Note: the PDK is modified. The flow below ran on IHP SG13G2 with a modified .lib file, in which the cells' delays, pin capacitances and power were randomly rescaled. The results are therefore not those of the original IHP SG13G2. The other PDK files (.lef, .gds, wire RC) are unchanged.

### config.mk
export PLATFORM = ihp-sg13g2
export DESIGN_NAME = fan_run_ctrl_flat
export DESIGN_NICKNAME = d
export VERILOG_FILES = /design/src/rtl/fan_run_ctrl_if.sv /design/src/rtl/fan_run_ctrl.sv /design/src/flat_wrapper.sv
export SDC_FILE = /design/constraint.sdc
export NUM_CORES = 1
export LEC_CHECK = 0
export ABC_CLOCK_PERIOD_IN_PS = 2900
export BUFFER_PORTS_ARGS = -buffer_cell sg13g2_buf_2
export CAP_MARGIN = 20
export CORE_UTILIZATION = 60
export DETAILED_ROUTE_END_ITERATION = 6
export LIB_FILES = /design/modified/sg13g2_stdcell_typ_1p20V_25C.lib
export PLACE_DENSITY = 0.86
export SYNTH_ARGS = -nofsm -noshare
export SYNTH_HDL_FRONTEND = slang
export SYNTH_SLANG_ARGS = --single-unit
### constraint.sdc
create_clock -name clk -period 2.9 [get_ports clk]
set_input_delay 0.145 -clock clk [delete_from_list [all_inputs] [get_ports clk]]
set_output_delay 0.145 -clock clk [all_outputs]
set_load 0.05 [all_outputs]
### src/rtl/fan_run_ctrl_if.sv
// Fan controller boundary: timer status and button in, motor PWM and LED status out.
// The master side is the timer / board top level. The slave side is fan_run_ctrl.
interface fan_run_ctrl_if;
   logic        btn_speed;
   logic        timer_start;
   logic        start_stop;
   logic [15:0] timer_value;
   logic        pwm_out;
   logic [3:0]  speed_led;
   logic        run;
   logic        warn;

   modport master (
      output btn_speed, timer_start, start_stop, timer_value,
      input  pwm_out, speed_led, run, warn
   );

   modport slave (
      input  btn_speed, timer_start, start_stop, timer_value,
      output pwm_out, speed_led, run, warn
   );
endinterface

### src/rtl/fan_run_ctrl.sv
// Fan run controller: speed selection FSM, soft-start duty ramp, motor PWM and timeout handling.
// It also blinks a warning during the last minutes of an armed timer.
module fan_run_ctrl #(
   parameter int PWM_STEP_DIV = 100,
   parameter int RAMP_DIV     = 1000000,
   parameter int BLINK_DIV    = 50000000,
   parameter int DUTY_LOW     = 30,
   parameter int DUTY_MID     = 60,
   parameter int DUTY_HIGH    = 100
) (
   input  logic         clk,
   input  logic         reset_p,
   fan_run_ctrl_if.slave bus
);

   localparam int PRE_W   = (PWM_STEP_DIV > 1) ? $clog2(PWM_STEP_DIV) : 1;
   localparam int RAMP_W  = (RAMP_DIV > 1)     ? $clog2(RAMP_DIV)     : 1;
   localparam int BLINK_W = (BLINK_DIV > 1)    ? $clog2(BLINK_DIV)    : 1;

   // One-hot encoding so the state register drives speed_led directly.
   typedef enum logic [3:0] {
      S_OFF  = 4'b0001,
      S_LOW  = 4'b0010,
      S_MID  = 4'b0100,
      S_HIGH = 4'b1000
   } state_t;

   state_t               r_state;
   logic                 r_btn_d;
   logic                 r_ss_d;
   logic [6:0]           r_duty;
   logic [RAMP_W-1:0]    r_ramp_cnt;
   logic [PRE_W-1:0]     r_pwm_pre;
   logic [6:0]           r_pwm_cnt;
   logic                 r_pwm_out;
   logic                 r_run;
   logic                 r_warn;
   logic                 r_warn_act;
   logic [BLINK_W-1:0]   r_blink_cnt;

   logic                 w_btn_rise;
   logic                 w_lock;
   logic                 w_timeout;
   logic                 w_ramp_tick;
   logic                 w_pwm_tick;
   logic                 w_warn_cond;
   logic [6:0]           w_target;

   function automatic logic [6:0] f_target(input state_t s);
      case (s)
         S_OFF:   f_target = 7'd0;
         S_LOW:   f_target = 7'(DUTY_LOW);
         S_MID:   f_target = 7'(DUTY_MID);
         S_HIGH:  f_target = 7'(DUTY_HIGH);
         default: f_target = 7'd0;
      endcase
   endfunction

   assign w_btn_rise  = bus.btn_speed & ~r_btn_d;
   assign w_lock      = bus.timer_start & bus.start_stop;
   assign w_timeout   = w_lock & ~r_ss_d;
   assign w_ramp_tick = (r_ramp_cnt == RAMP_W'(RAMP_DIV - 1));
   assign w_pwm_tick  = (r_pwm_pre == PRE_W'(PWM_STEP_DIV - 1));
   assign w_warn_cond = bus.timer_start & ~bus.start_stop &
                        (bus.timer_value[15:4] == 12'd0) & (bus.timer_value != 16'd0);
   assign w_target    = f_target(r_state);

   // Speed FSM; an expired armed timer holds it at OFF and beats any button edge.
   always_ff @(posedge clk or posedge reset_p) begin
      if (reset_p) begin
         r_state <= S_OFF;
         r_btn_d <= 1'b0;
         r_ss_d  <= 1'b0;
      end else begin
         r_btn_d <= bus.btn_speed;
         r_ss_d  <= bus.start_stop;
         if (w_lock) begin
            r_state <= S_OFF;
         end else if (w_btn_rise) begin
            case (r_state)
               S_OFF:   r_state <= S_LOW;
               S_LOW:   r_state <= S_MID;
               S_MID:   r_state <= S_HIGH;
               S_HIGH:  r_state <= S_OFF;
               default: r_state <= S_OFF;
            endcase
         end else begin
            r_state <= r_state;
         end
      end
   end

   // Soft-start ramp; a timeout drops the duty at once and restarts the ramp phase.
   always_ff @(posedge clk or posedge reset_p) begin
      if (reset_p) begin
         r_ramp_cnt <= '0;
         r_duty     <= 7'd0;
      end else if (w_timeout) begin
         r_ramp_cnt <= '0;
         r_duty     <= 7'd0;
      end else begin
         r_ramp_cnt <= w_ramp_tick ? '0 : r_ramp_cnt + RAMP_W'(1);
         if (w_ramp_tick && (r_duty < w_target)) begin
            r_duty <= r_duty + 7'd1;
         end else if (w_ramp_tick && (r_duty > w_target)) begin
            r_duty <= r_duty - 7'd1;
         end else begin
            r_duty <= r_duty;
         end
      end
   end

   // PWM step counter and registered compare; a timeout also blanks the outputs on the same edge.
   always_ff @(posedge clk or posedge reset_p) begin
      if (reset_p) begin
         r_pwm_pre <= '0;
         r_pwm_cnt <= 7'd0;
         r_pwm_out <= 1'b0;
         r_run     <= 1'b0;
      end else begin
         r_pwm_pre <= w_pwm_tick ? '0 : r_pwm_pre + PRE_W'(1);
         if (w_pwm_tick) begin
            r_pwm_cnt <= (r_pwm_cnt == 7'd99) ? 7'd0 : r_pwm_cnt + 7'd1;
         end else begin
            r_pwm_cnt <= r_pwm_cnt;
         end
         if (w_timeout) begin
            r_pwm_out <= 1'b0;
            r_run     <= 1'b0;
         end else begin
            r_pwm_out <= (r_pwm_cnt < r_duty);
            r_run     <= (r_duty != 7'd0);
         end
      end
   end

   // Warning blink: starts high on the first qualifying cycle and toggles every BLINK_DIV cycles.
   always_ff @(posedge clk or posedge reset_p) begin
      if (reset_p) begin
         r_warn      <= 1'b0;
         r_warn_act  <= 1'b0;
         r_blink_cnt <= '0;
      end else if (!w_warn_cond) begin
         r_warn      <= 1'b0;
         r_warn_act  <= 1'b0;
         r_blink_cnt <= '0;
      end else if (!r_warn_act) begin
         r_warn      <= 1'b1;
         r_warn_act  <= 1'b1;
         r_blink_cnt <= '0;
      end else if (r_blink_cnt == BLINK_W'(BLINK_DIV - 1)) begin
         r_warn      <= ~r_warn;
         r_warn_act  <= 1'b1;
         r_blink_cnt <= '0;
      end else begin
         r_warn      <= r_warn;
         r_warn_act  <= 1'b1;
         r_blink_cnt <= r_blink_cnt + BLINK_W'(1);
      end
   end

   assign bus.pwm_out   = r_pwm_out;
   assign bus.speed_led = r_state;
   assign bus.run       = r_run;
   assign bus.warn      = r_warn;

endmodule

### src/flat_wrapper.sv
// flat-port wrapper written by rule: the top's interface ports become plain ports
module fan_run_ctrl_flat 
#(
   parameter int PWM_STEP_DIV = 100,
   parameter int RAMP_DIV     = 1000000,
   parameter int BLINK_DIV    = 50000000,
   parameter int DUTY_LOW     = 30,
   parameter int DUTY_MID     = 60,
   parameter int DUTY_HIGH    = 100
)
  (clk, reset_p, bus_btn_speed, bus_timer_start, bus_start_stop, bus_timer_value, bus_pwm_out, bus_speed_led, bus_run, bus_warn);
  fan_run_ctrl_if bus_i ();
  input  logic clk;
  input  logic reset_p;
  input wire logic [$bits(bus_i.btn_speed)-1:0] bus_btn_speed;
  input wire logic [$bits(bus_i.timer_start)-1:0] bus_timer_start;
  input wire logic [$bits(bus_i.start_stop)-1:0] bus_start_stop;
  input wire logic [$bits(bus_i.timer_value)-1:0] bus_timer_value;
  output wire logic [$bits(bus_i.pwm_out)-1:0] bus_pwm_out;
  output wire logic [$bits(bus_i.speed_led)-1:0] bus_speed_led;
  output wire logic [$bits(bus_i.run)-1:0] bus_run;
  output wire logic [$bits(bus_i.warn)-1:0] bus_warn;
  assign bus_i.btn_speed = bus_btn_speed;
  assign bus_i.timer_start = bus_timer_start;
  assign bus_i.start_stop = bus_start_stop;
  assign bus_i.timer_value = bus_timer_value;
  assign bus_pwm_out = bus_i.pwm_out;
  assign bus_speed_led = bus_i.speed_led;
  assign bus_run = bus_i.run;
  assign bus_warn = bus_i.warn;
  fan_run_ctrl #(.PWM_STEP_DIV(PWM_STEP_DIV), .RAMP_DIV(RAMP_DIV), .BLINK_DIV(BLINK_DIV), .DUTY_LOW(DUTY_LOW), .DUTY_MID(DUTY_MID), .DUTY_HIGH(DUTY_HIGH)) u_core (.clk(clk), .reset_p(reset_p), .bus(bus_i));
endmodule
### ihp-sg13g2_excerpts/config.mk
# From ihp-sg13g2/config.mk (excerpt)
# A value set with ?= is a default, which the design's own settings replace.
export DONT_USE_CELLS += \
sg13g2_lgcp_1 \
sg13g2_sighold \
sg13g2_slgcp_1 \
sg13g2_dfrbp_2
export MIN_ROUTING_LAYER    ?= Metal2
export MAX_ROUTING_LAYER    ?= Metal5
### ihp-sg13g2_excerpts/tech.lef
# From ihp-sg13g2/lef/sg13g2_tech.lef (excerpt)
LAYER Metal2
  TYPE ROUTING ;
  DIRECTION VERTICAL ;
  PITCH 0.48 ;
  WIDTH 0.20 ;
END Metal2
LAYER Metal3
  TYPE ROUTING ;
  DIRECTION HORIZONTAL ;
  PITCH 0.42 ;
  WIDTH 0.20 ;
END Metal3
LAYER Metal4
  TYPE ROUTING ;
  DIRECTION VERTICAL ;
  PITCH 0.48 ;
  WIDTH 0.20 ;
END Metal4
LAYER Metal5
  TYPE ROUTING ;
  DIRECTION HORIZONTAL ;
  PITCH 0.42 ;
  WIDTH 0.20 ;
END Metal5
# From ihp-sg13g2/lef/sg13g2_stdcell.lef (excerpt)
SITE CoreSite
  CLASS CORE ;
  SIZE 0.48 BY 3.78 ;
END CoreSite
### ihp-sg13g2_excerpts/setRC.tcl
# From ihp-sg13g2/setRC.tcl (excerpt)
# Resistance in kohm and capacitance in pF, per um of wire. Final timing uses extracted values instead.
set_layer_rc -layer Metal2 -resistance 2.53519E-03 -capacitance 1.69121E-04
set_layer_rc -layer Metal3 -resistance 1.54329E-03 -capacitance 1.82832E-04
set_layer_rc -layer Metal4 -resistance 6.31424E-04 -capacitance 1.66454E-04
set_layer_rc -layer Metal5 -resistance 6.84051E-04 -capacitance 8.57431E-05
set_wire_rc -signal -resistance 2.07259E-03 -capacitance 1.73072E-04
set_wire_rc -clock -resistance 2.48603E-03 -capacitance 1.44812E-04
### ihp-sg13g2_excerpts/modified/cells.lib
/* Modified .lib (not the original IHP SG13G2 values) */
/* An excerpt, not the whole library; the values are the modified ones that the flow read. It holds,
   for a selection of cell families, the type with the most instances after synthesis (run 1). It
   also covers part of the worst setup path after layout (run 1). Delay tables are given for some
   arcs of that path, cut to the rows and columns near its slews and loads. Of an arc's conditions,
   only those that set its delay on the path are kept. The other tables are samples, cut to their
   first index points. Everything else is left out. */
/* /design/modified/sg13g2_stdcell_typ_1p20V_25C.lib (modified) */
library (sg13g2_stdcell_typ_1p20V_25C) {
  delay_model : table_lookup;
  capacitive_load_unit (1,pf);
  leakage_power_unit : "1pW";
  time_unit : "1ns";
  voltage_unit : "1V";
  nom_voltage : 1.2;
  power_lut_template (POWER_7x7ds1) {
    variable_1 : input_transition_time;
    variable_2 : total_output_net_capacitance;
  }
  lu_table_template (TIMING_DELAY_7x7ds1) {
    variable_1 : input_net_transition;
    variable_2 : total_output_net_capacitance;
  }
  power_lut_template (passive_POWER_7x1ds1) {
    variable_1 : input_transition_time;
  }
  cell (sg13g2_a21oi_1) {
    area : 9.072;
    cell_leakage_power : 48.0803;
    pin (Y) {
      direction : "output";
      function : "!((A1*A2)+B1)";
      timing () {
        related_pin : "A1";
        timing_sense : negative_unate;
        timing_type : combinational;
        cell_rise (TIMING_DELAY_7x7ds1) {
          index_1 ("0.0186, 0.0966, 0.174");
          index_2 ("0.001, 0.0234, 0.039");
          values ( \
            "0.0469102, 0.178703, 0.268736", \
            "0.0726478, 0.211162, 0.301619", \
            "0.0867366, 0.238452, 0.33006" \
          );
        }
      }
    }
    pin (A1) {
      direction : "input";
      capacitance : 0.00373726;
      rise_capacitance : 0.00370254;
      fall_capacitance : 0.00377198;
    }
    pin (A2) {
      direction : "input";
      capacitance : 0.00378137;
      rise_capacitance : 0.00383882;
      fall_capacitance : 0.00372392;
    }
    pin (B1) {
      direction : "input";
      capacitance : 0.00356908;
      rise_capacitance : 0.00365651;
      fall_capacitance : 0.00348166;
    }
  }
  cell (sg13g2_and2_1) {
    area : 9.072;
    cell_leakage_power : 70.1811;
    pin (X) {
      direction : "output";
      function : "(A*B)";
    }
    pin (A) {
      direction : "input";
      capacitance : 0.00233916;
      rise_capacitance : 0.00234082;
      fall_capacitance : 0.00233748;
    }
    pin (B) {
      direction : "input";
      capacitance : 0.00233323;
      rise_capacitance : 0.00238234;
      fall_capacitance : 0.00228412;
    }
  }
  cell (sg13g2_and4_1) {
    area : 14.5152;
    pin (X) {
      direction : "output";
      function : "(A*B*C*D)";
      timing () {
        related_pin : "A";
        timing_sense : positive_unate;
        timing_type : combinational;
        cell_rise (TIMING_DELAY_7x7ds1) {
          index_1 ("0.0966, 0.174");
          index_2 ("0.001, 0.0234");
          values ( \
            "0.168316, 0.266073", \
            "0.197057, 0.295887" \
          );
        }
      }
    }
    pin (A) {
      direction : "input";
      capacitance : 0.00218019;
      rise_capacitance : 0.00216789;
      fall_capacitance : 0.00219249;
    }
    pin (B) {
      direction : "input";
      capacitance : 0.00229613;
      rise_capacitance : 0.00232784;
      fall_capacitance : 0.00226441;
    }
    pin (C) {
      direction : "input";
      capacitance : 0.00229189;
      rise_capacitance : 0.00233217;
      fall_capacitance : 0.00225162;
    }
    pin (D) {
      direction : "input";
      capacitance : 0.00229922;
      rise_capacitance : 0.00234818;
      fall_capacitance : 0.00225025;
    }
  }
  cell (sg13g2_buf_1) {
    area : 7.2576;
    cell_leakage_power : 68.3965;
    pin (X) {
      direction : "output";
      function : "A";
      timing () {
        related_pin : "A";
        timing_sense : positive_unate;
        timing_type : combinational;
        cell_fall (TIMING_DELAY_7x7ds1) {
          index_1 ("0.0966, 0.174");
          index_2 ("0.0234, 0.039, 0.0648");
          values ( \
            "0.112287, 0.139897, 0.185275", \
            "0.129137, 0.156832, 0.202331" \
          );
        }
      }
    }
    pin (A) {
      direction : "input";
      capacitance : 0.00228602;
      rise_capacitance : 0.00231566;
      fall_capacitance : 0.00225639;
    }
  }
  cell (sg13g2_dfrbpq_1) {
    area : 48.9888;
    cell_leakage_power : 234.837;
    pin (Q) {
      direction : "output";
      function : "IQ";
      timing () {
        related_pin : "CLK";
        timing_sense : non_unate;
        timing_type : rising_edge;
        cell_rise (TIMING_DELAY_7x7ds1) {
          index_1 ("0.0186, 0.0966");
          index_2 ("0.001, 0.0234");
          values ( \
            "0.201642, 0.285807", \
            "0.250109, 0.335016" \
          );
        }
      }
    }
    pin (CLK) {
      direction : "input";
      capacitance : 0.00293586;
      rise_capacitance : 0.00314751;
      fall_capacitance : 0.00268893;
      internal_power () {
        rise_power (passive_POWER_7x1ds1) {
          index_1 ("0.0186, 0.0966");
          values ( \
            "0.0135876, 0.0131124" \
          );
        }
      }
    }
    pin (D) {
      direction : "input";
      capacitance : 0.0015048;
      rise_capacitance : 0.0014941;
      fall_capacitance : 0.0015155;
    }
    pin (RESET_B) {
      direction : "input";
      capacitance : 0.00539186;
      rise_capacitance : 0.00540239;
      fall_capacitance : 0.00538308;
    }
    ff (IQ,IQN) {
      clear : "RESET_B'";
      clocked_on : "CLK";
      next_state : "D";
    }
  }
  cell (sg13g2_inv_1) {
    area : 5.4432;
    cell_leakage_power : 52.2927;
    pin (Y) {
      direction : "output";
      function : "!(A)";
      timing () {
        related_pin : "A";
        timing_sense : negative_unate;
        timing_type : combinational;
        cell_rise (TIMING_DELAY_7x7ds1) {
          index_1 ("0.0186, 0.0966");
          index_2 ("0.001, 0.0234, 0.039");
          values ( \
            "0.0246776, 0.101876, 0.153764", \
            "0.0478001, 0.152855, 0.20681" \
          );
        }
      }
    }
    pin (A) {
      direction : "input";
      capacitance : 0.00289612;
      rise_capacitance : 0.00294839;
      fall_capacitance : 0.00284387;
    }
  }
  cell (sg13g2_mux2_1) {
    area : 18.144;
    cell_leakage_power : 194.608;
    pin (X) {
      direction : "output";
      function : "(!S*A0)+(S*A1)";
      timing () {
        related_pin : "A0";
        timing_sense : positive_unate;
        timing_type : combinational;
        cell_rise (TIMING_DELAY_7x7ds1) {
          index_1 ("0.0186, 0.0966, 0.174");
          index_2 ("0.001, 0.0234, 0.039");
          values ( \
            "0.0614324, 0.116346, 0.150862", \
            "0.0890472, 0.144219, 0.178811", \
            "0.107839, 0.163705, 0.198408" \
          );
        }
      }
    }
    pin (A0) {
      direction : "input";
      capacitance : 0.00272494;
      rise_capacitance : 0.00276655;
      fall_capacitance : 0.00268332;
    }
    pin (A1) {
      direction : "input";
      capacitance : 0.00282692;
      rise_capacitance : 0.00286836;
      fall_capacitance : 0.00278547;
    }
    pin (S) {
      direction : "input";
      capacitance : 0.0049493;
      rise_capacitance : 0.00499466;
      fall_capacitance : 0.00490395;
    }
  }
  cell (sg13g2_nand2_1) {
    area : 7.2576;
    cell_leakage_power : 34.9356;
    pin (Y) {
      direction : "output";
      function : "!(A*B)";
    }
    pin (A) {
      direction : "input";
      capacitance : 0.00343426;
      rise_capacitance : 0.00348389;
      fall_capacitance : 0.00338462;
    }
    pin (B) {
      direction : "input";
      capacitance : 0.00354396;
      rise_capacitance : 0.00368428;
      fall_capacitance : 0.00340364;
    }
  }
  cell (sg13g2_nand4_1) {
    area : 10.8864;
    pin (Y) {
      direction : "output";
      function : "!(A*B*C*D)";
      timing () {
        related_pin : "D";
        timing_sense : negative_unate;
        timing_type : combinational;
        cell_fall (TIMING_DELAY_7x7ds1) {
          index_1 ("0.0966, 0.174, 0.3294, 0.6408");
          index_2 ("0.001, 0.0234, 0.039");
          values ( \
            "0.133817, 0.356682, 0.507861", \
            "0.155595, 0.385526, 0.537367", \
            "0.187563, 0.435438, 0.591097", \
            "0.23079, 0.519524, 0.685849" \
          );
        }
      }
    }
    pin (A) {
      direction : "input";
      capacitance : 0.00341653;
      rise_capacitance : 0.00345394;
      fall_capacitance : 0.0033791;
    }
    pin (B) {
      direction : "input";
      capacitance : 0.0035823;
      rise_capacitance : 0.00369731;
      fall_capacitance : 0.00346729;
    }
    pin (C) {
      direction : "input";
      capacitance : 0.00360459;
      rise_capacitance : 0.00373472;
      fall_capacitance : 0.00347447;
    }
    pin (D) {
      direction : "input";
      capacitance : 0.00356921;
      rise_capacitance : 0.00371431;
      fall_capacitance : 0.00342413;
    }
  }
  cell (sg13g2_nor2_1) {
    area : 7.2576;
    cell_leakage_power : 61.3634;
    pin (Y) {
      direction : "output";
      function : "!(A+B)";
      timing () {
        related_pin : "B";
        timing_sense : negative_unate;
        timing_type : combinational;
        cell_fall (TIMING_DELAY_7x7ds1) {
          index_1 ("0.0186, 0.0966, 0.174");
          index_2 ("0.001, 0.0234");
          values ( \
            "0.0223775, 0.0752154", \
            "0.0440604, 0.122177", \
            "0.0556345, 0.15724" \
          );
        }
      }
      internal_power () {
        related_pin : "B";
        rise_power (POWER_7x7ds1) {
          index_1 ("0.0186, 0.0966");
          index_2 ("0.001, 0.0234, 0.039");
          values ( \
            "0.00225438, 0.00267604, 0.00267857", \
            "0.00217019, 0.00242041, 0.00245625" \
          );
        }
      }
    }
    pin (A) {
      direction : "input";
      capacitance : 0.003588;
      rise_capacitance : 0.00355437;
      fall_capacitance : 0.00362163;
    }
    pin (B) {
      direction : "input";
      capacitance : 0.00344449;
      rise_capacitance : 0.00353147;
      fall_capacitance : 0.0033575;
    }
  }
  cell (sg13g2_nor3_2) {
    area : 16.3296;
    pin (Y) {
      direction : "output";
      function : "!(A+B+C)";
      timing () {
        related_pin : "B";
        timing_sense : negative_unate;
        timing_type : combinational;
        cell_rise (TIMING_DELAY_7x7ds1) {
          index_1 ("0.174, 0.3294, 0.6408, 1.263");
          index_2 ("0.001, 0.0468");
          values ( \
            "0.105881, 0.331168", \
            "0.124253, 0.38217", \
            "0.147352, 0.468258", \
            "0.182438, 0.596489" \
          );
        }
      }
    }
    pin (A) {
      direction : "input";
      capacitance : 0.00679643;
      rise_capacitance : 0.00671881;
      fall_capacitance : 0.00687405;
    }
    pin (B) {
      direction : "input";
      capacitance : 0.00678712;
      rise_capacitance : 0.00678518;
      fall_capacitance : 0.00678906;
    }
    pin (C) {
      direction : "input";
      capacitance : 0.00657478;
      rise_capacitance : 0.00677692;
      fall_capacitance : 0.00637264;
    }
  }
  cell (sg13g2_o21ai_1) {
    area : 9.072;
    cell_leakage_power : 107.644;
    pin (Y) {
      direction : "output";
      function : "!((A1+A2)*B1)";
      timing () {
        related_pin : "A1";
        timing_sense : negative_unate;
        timing_type : combinational;
        cell_rise (TIMING_DELAY_7x7ds1) {
          index_1 ("0.0186, 0.0966");
          index_2 ("0.001, 0.0234");
          values ( \
            "0.0661731, 0.221391", \
            "0.0943948, 0.253472" \
          );
        }
      }
    }
    pin (A1) {
      direction : "input";
      capacitance : 0.0034727;
      rise_capacitance : 0.00356811;
      fall_capacitance : 0.00337729;
    }
    pin (A2) {
      direction : "input";
      capacitance : 0.00344082;
      rise_capacitance : 0.00363337;
      fall_capacitance : 0.00324827;
    }
    pin (B1) {
      direction : "input";
      capacitance : 0.00330592;
      rise_capacitance : 0.00339861;
      fall_capacitance : 0.00321323;
    }
  }
  cell (sg13g2_or2_1) {
    area : 9.072;
    cell_leakage_power : 48.2559;
    pin (X) {
      direction : "output";
      function : "(A+B)";
      timing () {
        related_pin : "A";
        timing_sense : positive_unate;
        timing_type : combinational;
        cell_rise (TIMING_DELAY_7x7ds1) {
          index_1 ("0.0186, 0.0966, 0.174");
          index_2 ("0.001, 0.0234, 0.039");
          values ( \
            "0.0467844, 0.101543, 0.137592", \
            "0.0776302, 0.132823, 0.168917", \
            "0.0975225, 0.153437, 0.189496" \
          );
        }
      }
    }
    pin (A) {
      direction : "input";
      capacitance : 0.00286375;
      rise_capacitance : 0.00285279;
      fall_capacitance : 0.0028747;
    }
    pin (B) {
      direction : "input";
      capacitance : 0.00266466;
      rise_capacitance : 0.00272479;
      fall_capacitance : 0.00260451;
    }
  }
  cell (sg13g2_xnor2_1) {
    area : 14.5152;
    cell_leakage_power : 116.86;
    pin (Y) {
      direction : "output";
      function : "!(A^B)";
      timing () {
        related_pin : "B";
        timing_sense : positive_unate;
        timing_type : combinational;
        when : "A";
        cell_rise (TIMING_DELAY_7x7ds1) {
          index_1 ("0.0966, 0.174, 0.3294");
          index_2 ("0.001, 0.0234");
          values ( \
            "0.14247, 0.2395", \
            "0.172784, 0.271084", \
            "0.215603, 0.317448" \
          );
        }
      }
      internal_power () {
        related_pin : "B";
        rise_power (POWER_7x7ds1) {
          index_1 ("0.0186, 0.0966, 0.174");
          index_2 ("0.001, 0.0234");
          values ( \
            "0.0117729, 0.011724", \
            "0.0112739, 0.0115072", \
            "0.0112821, 0.0115278" \
          );
        }
      }
    }
    pin (A) {
      direction : "input";
      capacitance : 0.0062964;
      rise_capacitance : 0.00633358;
      fall_capacitance : 0.00625923;
    }
    pin (B) {
      direction : "input";
      capacitance : 0.00569891;
      rise_capacitance : 0.00572276;
      fall_capacitance : 0.00567505;
    }
  }
}
# results with the modified .lib
# The excerpt's cells in the synthesized netlist (run 1)

Instances and area:

| cell type                     | count | total area (µm²) |
|---|---|---|
| dfrbpq_1                      | 77    | 3,772.1 |
| nor2_1                        | 62    | 450.0 |
| buf_1                         | 34    | 246.8 |
| xnor2_1                       | 31    | 450.0 |
| nand2_1                       | 30    | 217.7 |
| inv_1                         | 25    | 136.1 |
| nand4_1                       | 19    | 206.8 |
| a21oi_1                       | 19    | 172.4 |
| o21ai_1                       | 14    | 127.0 |
| and2_1                        | 11    | 99.8 |
| or2_1                         | 9     | 81.6 |
| and4_1                        | 5     | 72.6 |
| mux2_1                        | 2     | 36.3 |
| nor3_2                        | 2     | 32.7 |
| types not in the excerpt (16) | 138   | 1,536.6 |
| all cells                     | 478   | 7,638.5 |

# Worst setup path after layout (run 1), arc by arc

Loads are pin plus wire capacitance. Wire resistance can move a delay away from a plain table lookup.

Path type: reg-to-reg
Launch clock arrival: 0.2559 ns

Arcs:

| cell type | pins     | edges        | wire delay to the input (ns) | input slew (ns) | fanout | load capacitance (pF) | arc delay (ns) | output arrival (ns) |
|---|---|---|---|---|---|---|---|---|
| dfrbpq_1  | CLK to Q | rise to rise | 0.0000                       | 0.0248          | 5      | 0.0221                | 0.2846         | 0.5405 |
| and4_1    | A to X   | rise to rise | 0.0001                       | 0.1245          | 4      | 0.0215                | 0.2684         | 0.8091 |
| nand4_1   | D to Y   | rise to fall | 0.0001                       | 0.1298          | 4      | 0.0306                | 0.4392         | 1.2483 |
| nor3_2    | B to Y   | fall to rise | 0.0005                       | 0.4403          | 4      | 0.0270                | 0.2912         | 1.5400 |
| nand4_1   | D to Y   | rise to fall | 0.0005                       | 0.2470          | 1      | 0.0060                | 0.2235         | 1.7640 |
| buf_1     | A to X   | fall to fall | 0.0001                       | 0.1506          | 7      | 0.0321                | 0.1390         | 1.9031 |
| nor3_1    | C to Y   | fall to rise | 0.0002                       | 0.0837          | 1      | 0.0070                | 0.1332         | 2.0365 |
| xnor2_1   | B to Y   | rise to rise | 0.0000                       | 0.1314          | 1      | 0.0051                | 0.1738         | 2.2104 |
| nor2_1    | B to Y   | rise to fall | 0.0000                       | 0.1237          | 1      | 0.0073                | 0.0725         | 2.2830 |

Arrival: 2.2830 ns
Required time: 3.0001 ns
Setup slack: 0.7171 ns

# results with the modified .lib
==> impl_metrics.ini, run 1 <==
[run_status]
status = finished with violations
violations = max-fanout violations

[worst_hold_path]
hold_path_class = in2reg
hold_path_startpoint = bus_timer_value[7]

[cts]
tritoncts = done
cts_sinks = 77
cts_hold_buffers = 2
cts.root.buffer_cell = sg13g2_buf_4
clockBufferDepth = 2
cts_buffers = 17
cts.reportedPaths.clkPinSlew_ns = 0.02
htreeDepth = 4
post_cts_resize_count = 0
clock_latency_ns = 0.26
post_cts.repair.setup_buffers = 0

[routing]
routed_wirelength_um = 11990
wirelength_metal2_um = 6757
metal4_length_um = 552
metal3_length_um = 4684
drt_pre_antenna_iters = 4
dr_vias = 3348
drt_first_iter_violations = 298
drc = 0
routed_wire_length_per_instance_um = 23.20
drt-vias-per-instance = 6.476
postRouteAntennaNets = 0

[synthesis]
synth_top_area_cell = sg13g2_dfrbpq_1
syn_area_per_cell_um2 = 15.98
dominantRegCellSynth = sg13g2_dfrbpq_1
synth_xor_xnor_area_share = 0.09501
post_synth_and_or_nand_nor_area_fraction = 0.2779
synth_top_area_frac = 0.4938
synth_comb_area_leader = simple AND/OR/NAND/NOR gates
synth_compound_area_frac = 0.07409
synth_warnings = 1
synthesis.area_um2 = 7639
postSynthRegisterBits = 77
yosys.cell_count.top_type = sg13g2_dfrbpq_1
synth.net_count = 499
synth_seq_area_share = 0.4938
synth.cells.most_frequent = sg13g2_dfrbpq_1, sg13g2_nor2_1, sg13g2_buf_1, sg13g2_xnor2_1, sg13g2_nand2_1
synthTopCellsByArea = sg13g2_dfrbpq_1, sg13g2_nor2_1, sg13g2_xnor2_1, sg13g2_xor2_1, sg13g2_buf_1
synth.lib_cells_used.distinct = 30
muxShareOfSynthArea = 0.004751
post_synth_inst_count = 478

[finish]
area_growth_syn_to_layout_pct = 7.886
design.final.nets = 537
fillerInstances = 562
diodes = 0
stdcell_area_um2 = 8241
post_route_cells_drive_above_1_share = 0.09284

[global_route]
grt_first_pass_wirelength_um = 20540
initial_antenna_violation_count = 0
grt_pass1_vias = 3364
grt_overflow = 0
track_usage = 0.08087
grt_max_degree = 17

[die]
coreArea_um2 = 12310
start_util = 0.6204
well_tap_count = 0
die_area_um2 = 21850
dieHeight_um = 147.8
core.rowCount = 29
floorplan.io_pins = 28
die_w_um = 147.8

[critical_path]
crit_path_cell_trace = and4_1 > nand4_1 > nor3_2 > nand4_1 > buf_1 > nor3_1 > xnor2_1 > nor2_1
critical_path.most_common_cell = sg13g2_nand4_1
crit_path_max_incr_delay_ns = 0.44
timing.setup.critical_path_class = reg2reg
cp-end-kind = flop
start_kind = flop
crit_arrival_ns = 2.28
worst_ep_required_time_ns = 3.00
critical_path.slowest_cell = sg13g2_nand4_1
crit_start = u_core.r_blink_cnt[0]$_DFF_PP0_
timing.critical_path.fanout_max = 7
r2r-start = u_core.r_blink_cnt[0]$_DFF_PP0_

[place]
hpwl_um = 8901
dp_worst_setup_slack_ns = 0.7449
routabilityCongestion = 0.4611
placedInstanceArea_um2 = 7800
input_output_buffers = 27

[timing]
setup_ws_ns = 0.7171
unrepaired_setup_endpoints_after_global_routing = false
fin_worst_skew_ns = 0.003340
slew_headroom = 0.8244
worstMarginPinSlew_ns = 0.4403
timing.final.crit_share = 0.7527
period_minus_slack_ns = 2.183
report.final.slew_viol_count = 0
finalHoldViolations = 0
drv_fanout = 1
fmaxAchievable_mhz = 458.1
finalSetupViolations = 0
fin_setup_tns_ns = 0

[power_and_ir_drop]
static-leakage-power_nw = 162.0
cellPowerDensity_nw_per_um2 = 354.7
ir_worst_vdd_uv = 3086
post_layout_total_power_mw = 2.923

[job]
drv.max_cap_violation_count = 0
==> where the power goes <==
group	switching [mW]	internal, mW
Combinational	0.0792	0.0685
Sequential	0.0250	1.82
Clock	0.285	0.640
==> layout make-up <==
cell class / count / area (µm²) / share of cell area
sequential: 77 / 3772 / 0.4577
clock inverter: 3 / 16.33 / 0.001982
timing repair buffer: 56 / 473.6 / 0.05746
clock buffer: 17 / 391.9 / 0.04756
multi-input combinational: 339 / 3451 / 0.4188
inverter: 25 / 136.1 / 0.01651
==> sequential cells by signal, indices dropped and copies added, names as in the netlist <==
signal	cells
u_core.bus.run	1
u_core.r_pwm_cnt	7
u_core.bus.warn	1
u_core.r_btn_d	1
u_core.bus.speed_led	4
u_core.r_warn_act	1
u_core.r_pwm_pre	7
u_core.r_ss_d	1
u_core.r_ramp_cnt	20
u_core.bus.pwm_out	1
u_core.r_blink_cnt	26
u_core.r_duty	7
==> worst max-delay path, delay by kind of cell, from the launching register on <==
kind	cells	cell delay [ns]
xor+xnor	1	0.17
buf+inv	1	0.14
flops	1	0.28
simple gates	6	1.42
==> layout by cell type (no fill, tap or decap), types with 10 or more instances in the layout <==
cell type / n
sg13g2_nor2b_1: 10
sg13g2_buf_8: 16
sg13g2_buf_2: 27
sg13g2_nor2_1: 62
sg13g2_nor4_1: 15
sg13g2_and2_1: 11
sg13g2_inv_1: 28
sg13g2_nor3_1: 16
sg13g2_o21ai_1: 14
sg13g2_xor2_1: 19
sg13g2_nand2_1: 30
sg13g2_xnor2_1: 31
sg13g2_a221oi_1: 11
sg13g2_buf_1: 27
sg13g2_dfrbpq_1: 77
sg13g2_nand3_1: 26
sg13g2_a21oi_1: 19
sg13g2_nand2b_1: 11
sg13g2_nand4_1: 19
==> through the flow <==
stage | hold WS (ns) | std cells | utilization
2_1_floorplan | 0.1866 | 478 | -
3_3_place_gp | 0.2412 | 495 | 0.6335
3_5_place_dp | 0.2436 | 495 | 0.6335
4_1_cts | 0.08701 | 517 | 0.6693
5_1_grt | 0.08667 | 517 | 0.6693
6_report | 0.09492 | 517 | 0.6693
==> routing by layer <==
layer   vias to the layer above  GRT usage  part of all wire
Metal3                      118     0.1131              0.39
Metal1                     1768          -                 -
Metal4                        0   0.002537             0.046
Metal2                     1462     0.2211              0.56
Metal5                        -          0                 0
==> worst paths after layout <==
kind / end / slack [ns] / depth (start not counted)
hold / removal: u_core.r_warn_act$_DFF_PP0_ / 0.09 / 3
min in group asynchronous: u_core.r_pwm_pre[0]$_DFF_PP0_ / 0.28 / 3
setup reg to reg: u_core.r_blink_cnt[25]$_DFF_PP0_ / 0.72 / 8
hold reg to reg: u_core.bus.warn$_DFFE_PP0P_ / 0.34 / 1
setup / recovery: u_core.r_blink_cnt[25]$_DFF_PP0_ / 0.72 / 8
max in group asynchronous: u_core.r_ramp_cnt[5]$_DFF_PP0_ / 1.92 / 6
==> logic make-up (layout without fill, tap and decap cells) <==
logic type	Yosys count	in the layout
AO/OA/AOI/OAI	53	53
XOR/XNOR	50	50
buffers and inverters	62	101
flip-flops	77	77
multiplexers	2	2
AND/OR/NAND/NOR	234	234
No activity file was read; power rests on OpenSTA's default activity.
==> inputs of run 2 (changes only) <==
Settings changed: ABC_CLOCK_PERIOD_IN_PS 2900 to 1950, CORE_UTILIZATION 60 to 54, PLACE_DENSITY 0.86 to 0.81.
Clock period 2.9 ns to 1.95 ns, I/O delays scaled along.
# results with the modified .lib
==> impl_metrics.ini, run 2 (same netlist as run 1, synthesis figures left out) <==
[timing]
fin_worst_skew_ns = 0.006163
fin_setup_tns_ns = 0
report.final.slew_viol_count = 0
slew_headroom = 0.8244
unrepaired_setup_endpoints_after_global_routing = false
drv_fanout = 1
finalSetupViolations = 0
finalHoldViolations = 0
timing.final.crit_share = 0.9493
worstMarginPinSlew_ns = 0.4403
period_minus_slack_ns = 1.851
fmaxAchievable_mhz = 540.2

[routing]
routed_wire_length_per_instance_um = 22.91
dr_vias = 3437
drt-vias-per-instance = 6.365
drc = 0
drt_pre_antenna_iters = 4
drt_first_iter_violations = 284
postRouteAntennaNets = 0
routed_wirelength_um = 12370

[critical_path]
critical_path.top_delay_family = simple AND/OR/NAND/NOR gates
timing.critical_path.buf_inv = 2
worst_ep_required_time_ns = 2.05
crit_arrival_ns = 1.95
r2r-start = u_core.r_blink_cnt[1]$_DFF_PP0_
start_kind = flop
crit_path_max_incr_delay_ns = 0.28
timing.critical_path.fanout_max = 6
timing.setup.critical_path_class = reg2reg
crit_path_cell_trace = and4_2 > nand4_1 > buf_1 > nor2_2 > nand4_1 > buf_1 > nor4_2 > xnor2_1 > nor2_1
crit_start = u_core.r_blink_cnt[1]$_DFF_PP0_
critical_path.slowest_cell = sg13g2_dfrbpq_1
cp-end-kind = flop

[die]
core.rowCount = 31
well_tap_count = 0
die_area_um2 = 23700
start_util = 0.5498
die_w_um = 153.9
coreArea_um2 = 13890
floorplan.io_pins = 28
dieHeight_um = 153.9

[power_and_ir_drop]
cellPowerDensity_nw_per_um2 = 514.7
ir_worst_vdd_uv = 9768
static-leakage-power_nw = 204.9

[global_route]
grt_first_pass_wirelength_um = 20120
track_usage = 0.07229
grt_most_used_layer = Metal2
use_metal4 = 0.001545
global_route.usage.metal3 = 0.1042
grt_util_metal2 = 0.1945
initial_antenna_violation_count = 0
grt_pass1_vias = 3354
grt_max_degree = 17
grt_overflow = 0

[cts]
cts.reportedPaths.clkPinSlew_ns = 0.02
htreeDepth = 4
clockBufferDepth = 2
cts_sinks = 77
clock_latency_ns = 0.25
cts.root.buffer_cell = sg13g2_buf_4
cts_buffers = 17
tritoncts = done

[finish]
reg_top3 = u_core.r_blink_cnt: 26 flops, u_core.r_ramp_cnt: 20 flops
max_flop_register = u_core.r_blink_cnt
design.final.nets = 560
mostFrequentLayoutCells = sg13g2_dfrbpq_1, sg13g2_nor2_1, sg13g2_buf_1, sg13g2_xnor2_1, sg13g2_nand2_1
largest_reg_flops = 26
area_growth_syn_to_layout_pct = 10.88
diodes = 0
layout.cells.most_common = sg13g2_dfrbpq_1
post_route_cells_drive_above_1_share = 0.1148
stdcell_area_um2 = 8470

[worst_hold_path]
hold_path_startpoint = bus_timer_value[7]
hold_path_class = in2reg

[place]
routabilityCongestion = 0.4719
placedInstanceArea_um2 = 7884
hpwl_um = 8965
input_output_buffers = 27

[run_status]
status = finished with violations
violations = max-fanout violations

[job]
drv.max_cap_violation_count = 0
## run 2: cell types whose count changed in the layout (fill, tap and decap cells not counted), sizes merged
cell,before,now
buf,71,94
## run 2: layout make-up
class                           count  area, µm²
Clock buffer                       17      391.9
Clock inverter                      3      16.33
Fill cell                         698       5423
Inverter                           25      137.9
Multi-Input combinational cell    339       3504
Sequential cell                    77       3776
Timing Repair Buffer               79      644.1
## run 2: timing repair
action / 4_1_cts / 5_1_grt
setup buffers: 0 / 12
setup endpoints to repair: 0 / 13
hold buffers: 2 / 0
resized for setup: 0 / 11
endpoints found under the hold margin: 2 / 0
## run 2: per-stage QoR
stage                     total power, mW  setup WS [ns]  instances    util  hold WS, ns
after floorplan                     2.928        0.02774        478       -       0.1391
after global placement              2.984         0.1636        506  0.5675       0.1926
after detailed placement            2.993        0.07961        506  0.5675       0.1952
after CTS                           4.366        0.03565        528  0.5992      0.04389
after global routing                4.474       0.003589        540  0.6096      0.02879
final                               4.359        0.09883        540  0.6096      0.05268
## run 2: path summary, 6_finish.rpt
kind / to / slack (ns) / cells after the start
hold / removal: u_core.r_warn_act$_DFF_PP0_ / 0.05 / 3
max in group asynchronous: u_core.bus.warn$_DFFE_PP0P_ / 1.25 / 5
hold reg to reg: u_core.bus.warn$_DFFE_PP0P_ / 0.34 / 1
setup / recovery: u_core.r_blink_cnt[23]$_DFF_PP0_ / 0.1 / 9
min in group asynchronous: u_core.r_ss_d$_DFF_PP0_ / 0.13 / 2
setup reg to reg: u_core.r_blink_cnt[23]$_DFF_PP0_ / 0.1 / 9
## run 2: routing by layer
layer | part of all wire | vias up | routed length (µm)
Metal2 | 0.57 | 1519 | 7052
Metal1 | - | 1806 | -
Metal3 | 0.38 | 112 | 4714
Metal5 | 0 | - | 0
Metal4 | 0.049 | 0 | 604
## run 2: power by group
| group | total (mW) | switching, mW | internal, mW |
|---|---|---|---|
| combinational | 0.238 | 0.121 | 0.116 |
| sequential | 2.75 | 0.0349 | 2.71 |
| clock | 1.37 | 0.420 | 0.952 |
## run 2: worst register-to-register path, stage delays in order, from the launching register on
cell and delay, ns:
sg13g2_dfrbpq_1 0.28, sg13g2_and4_2 0.27, sg13g2_nand4_1 0.17, sg13g2_buf_1 0.13, sg13g2_nor2_2 0.14, sg13g2_nand4_1 0.22
sg13g2_buf_1 0.10, sg13g2_nor4_2 0.15, sg13g2_xnor2_1 0.18, sg13g2_nor2_1 0.05
==> inputs of run 3 (changes only) <==
Settings changed: ABC_CLOCK_PERIOD_IN_PS 1950 to 1940, CORE_UTILIZATION 54 to 60, PLACE_DENSITY 0.81 to 0.86.
Clock period 1.95 ns to 1.94 ns, I/O delays scaled along.
# results with the modified .lib
==> impl_metrics.ini, run 3 (same netlist as run 1, synthesis figures left out) <==
[run_status]
status = finished with violations
violations = max-fanout violations

[finish]
largest_reg_flops = 26
post_route_cells_drive_above_1_share = 0.1119
design.final.nets = 556
max_flop_register = u_core.r_blink_cnt
finish.utilization = 0.6833
area_growth_syn_to_layout_pct = 10.14
diodes = 0
mostFrequentLayoutCells = sg13g2_dfrbpq_1, sg13g2_nor2_1, sg13g2_buf_1, sg13g2_xnor2_1
stdcell_area_um2 = 8413
layout.cells.most_common = sg13g2_dfrbpq_1
reg_top3 = u_core.r_blink_cnt: 26 flops, u_core.r_ramp_cnt: 20 flops

[routing]
drt_first_iter_violations = 312
wirelength_metal2_um = 7070
metal3_length_um = 4688
routed_wirelength_um = 12360
postRouteAntennaNets = 0
dr_vias = 3480
drt_pre_antenna_iters = 4
drt-vias-per-instance = 6.493
routed_wire_length_per_instance_um = 23.07
drc = 0
metal4_length_um = 603

[worst_hold_path]
hold_path_class = in2reg

[timing]
fmaxAchievable_mhz = 544.5
hold-worst-slack_ns = 0.04795
drv_fanout = 1
unrepaired_setup_endpoints_after_global_routing = true
finalSetupViolations = 0
worstMarginPinSlew_ns = 0.4042
fin_setup_tns_ns = 0
timing.final.crit_share = 0.9467
slew_headroom = 0.8388
fin_worst_skew_ns = 0.003865
report.final.slew_viol_count = 0
finalHoldViolations = 0
period_minus_slack_ns = 1.837

[die]
core.rowCount = 29
dieHeight_um = 147.8
start_util = 0.6204
well_tap_count = 0
coreArea_um2 = 12310
floorplan.io_pins = 28
die_area_um2 = 21850
die_w_um = 147.8

[cts]
cts_buffers = 17
htreeDepth = 4
clockBufferDepth = 2
clock_latency_ns = 0.26
tritoncts = done
cts.reportedPaths.clkPinSlew_ns = 0.03
cts_sinks = 77
cts.root.buffer_cell = sg13g2_buf_4

[critical_path]
timing.critical_path.fanout_max = 5
critical_path.top_delay_family = simple AND/OR/NAND/NOR gates
timing.setup.critical_path_class = reg2reg
crit_path_max_incr_delay_ns = 0.29
crit_arrival_ns = 1.92
worst_ep_required_time_ns = 2.02
critical_path.slowest_cell = sg13g2_dfrbpq_1
timing.critical_path.buf_inv = 0
crit_path_cell_trace = and4_1 > and2_1 > nand3_1 > a21oi_1 > and2_1 > nand4_1 > nand4_1
start_kind = flop
r2r_slack_ns = 0.10
cp-end-kind = flop

[place]
placedInstanceArea_um2 = 7876
routabilityCongestion = 0.4384
input_output_buffers = 27
hpwl_um = 9258

[global_route]
track_usage = 0.08244
grt_pass1_vias = 3524
initial_antenna_violation_count = 0
grt_overflow = 0
grt_max_degree = 17
grt_first_pass_wirelength_um = 21110

[job]
drv.max_cap_violation_count = 0

[power_and_ir_drop]
ir_worst_vdd_uv = 6224
static-leakage-power_nw = 156.2
post_layout_total_power_mw = 4.378
cellPowerDensity_nw_per_um2 = 520.3
[run 3: where the power goes]
| part | internal, mW | switching [mW] |
|---|---|---|
| Clock | 0.957 | 0.417 |
| Sequential | 2.73 | 0.0370 |
| Combinational | 0.115 | 0.122 |
| Total | 3.80 | 0.576 |
[run 3: worst paths after layout]
kind,start,endpoint,cells after the start
min in group asynchronous,reset_p,u_core.r_ramp_cnt[17]$_DFF_PP0_,2
max reg2reg,u_core.r_ramp_cnt[0]$_DFF_PP0_,u_core.r_duty[3]$_DFFE_PP0P_,7
min reg2reg,u_core.r_warn_act$_DFF_PP0_,u_core.bus.warn$_DFFE_PP0P_,1
max,u_core.r_ramp_cnt[0]$_DFF_PP0_,u_core.r_duty[3]$_DFFE_PP0P_,7
min,bus_timer_value[7],u_core.r_warn_act$_DFF_PP0_,3
max in group asynchronous,reset_p,u_core.r_blink_cnt[1]$_DFF_PP0_,4
[run 3: timing repair]
| item | in CTS | in global routing |
|---|---|---|
| setup buffers | 0 | 9 |
| hold buffers | 2 | 0 |
| setup endpoints to repair | 0 | 13 |
| resized for setup | 0 | 9 |
| hold endpoints to repair | 2 | 0 |
[run 3: layout make-up]
type | instances | area (µm²)
Inverter | 25 | 137.9
Timing Repair Buffer | 75 | 616.9
Multi-Input combinational cell | 339 | 3473
Sequential cell | 77 | 3778
Clock buffer | 17 | 391.9
Clock inverter | 3 | 16.33
Fill cell | 568 | 3899
[run 3: per-layer routing]
layer,global-route usage,part of all wire,up-vias
Metal5,0,0,-
Metal4,0.004017,0.049,2
Metal3,0.1113,0.38,97
Metal2,0.2292,0.57,1578
Metal1,-,-,1803
[run 3: tightest hold or removal path, cell delays in order]
cell	delay [ns]
sg13g2_buf_2	0.04
sg13g2_or4_1	0.05
sg13g2_nor3_1	0.06
[run 3: through the flow]
stage | setup WS [ns] | instances
after floorplan | 0.01774 | 478
after global placement | 0.1753 | 505
after detailed placement | 0.03697 | 505
after CTS | 0.02006 | 527
after global routing | -0.02326 | 536
final | 0.1034 | 536
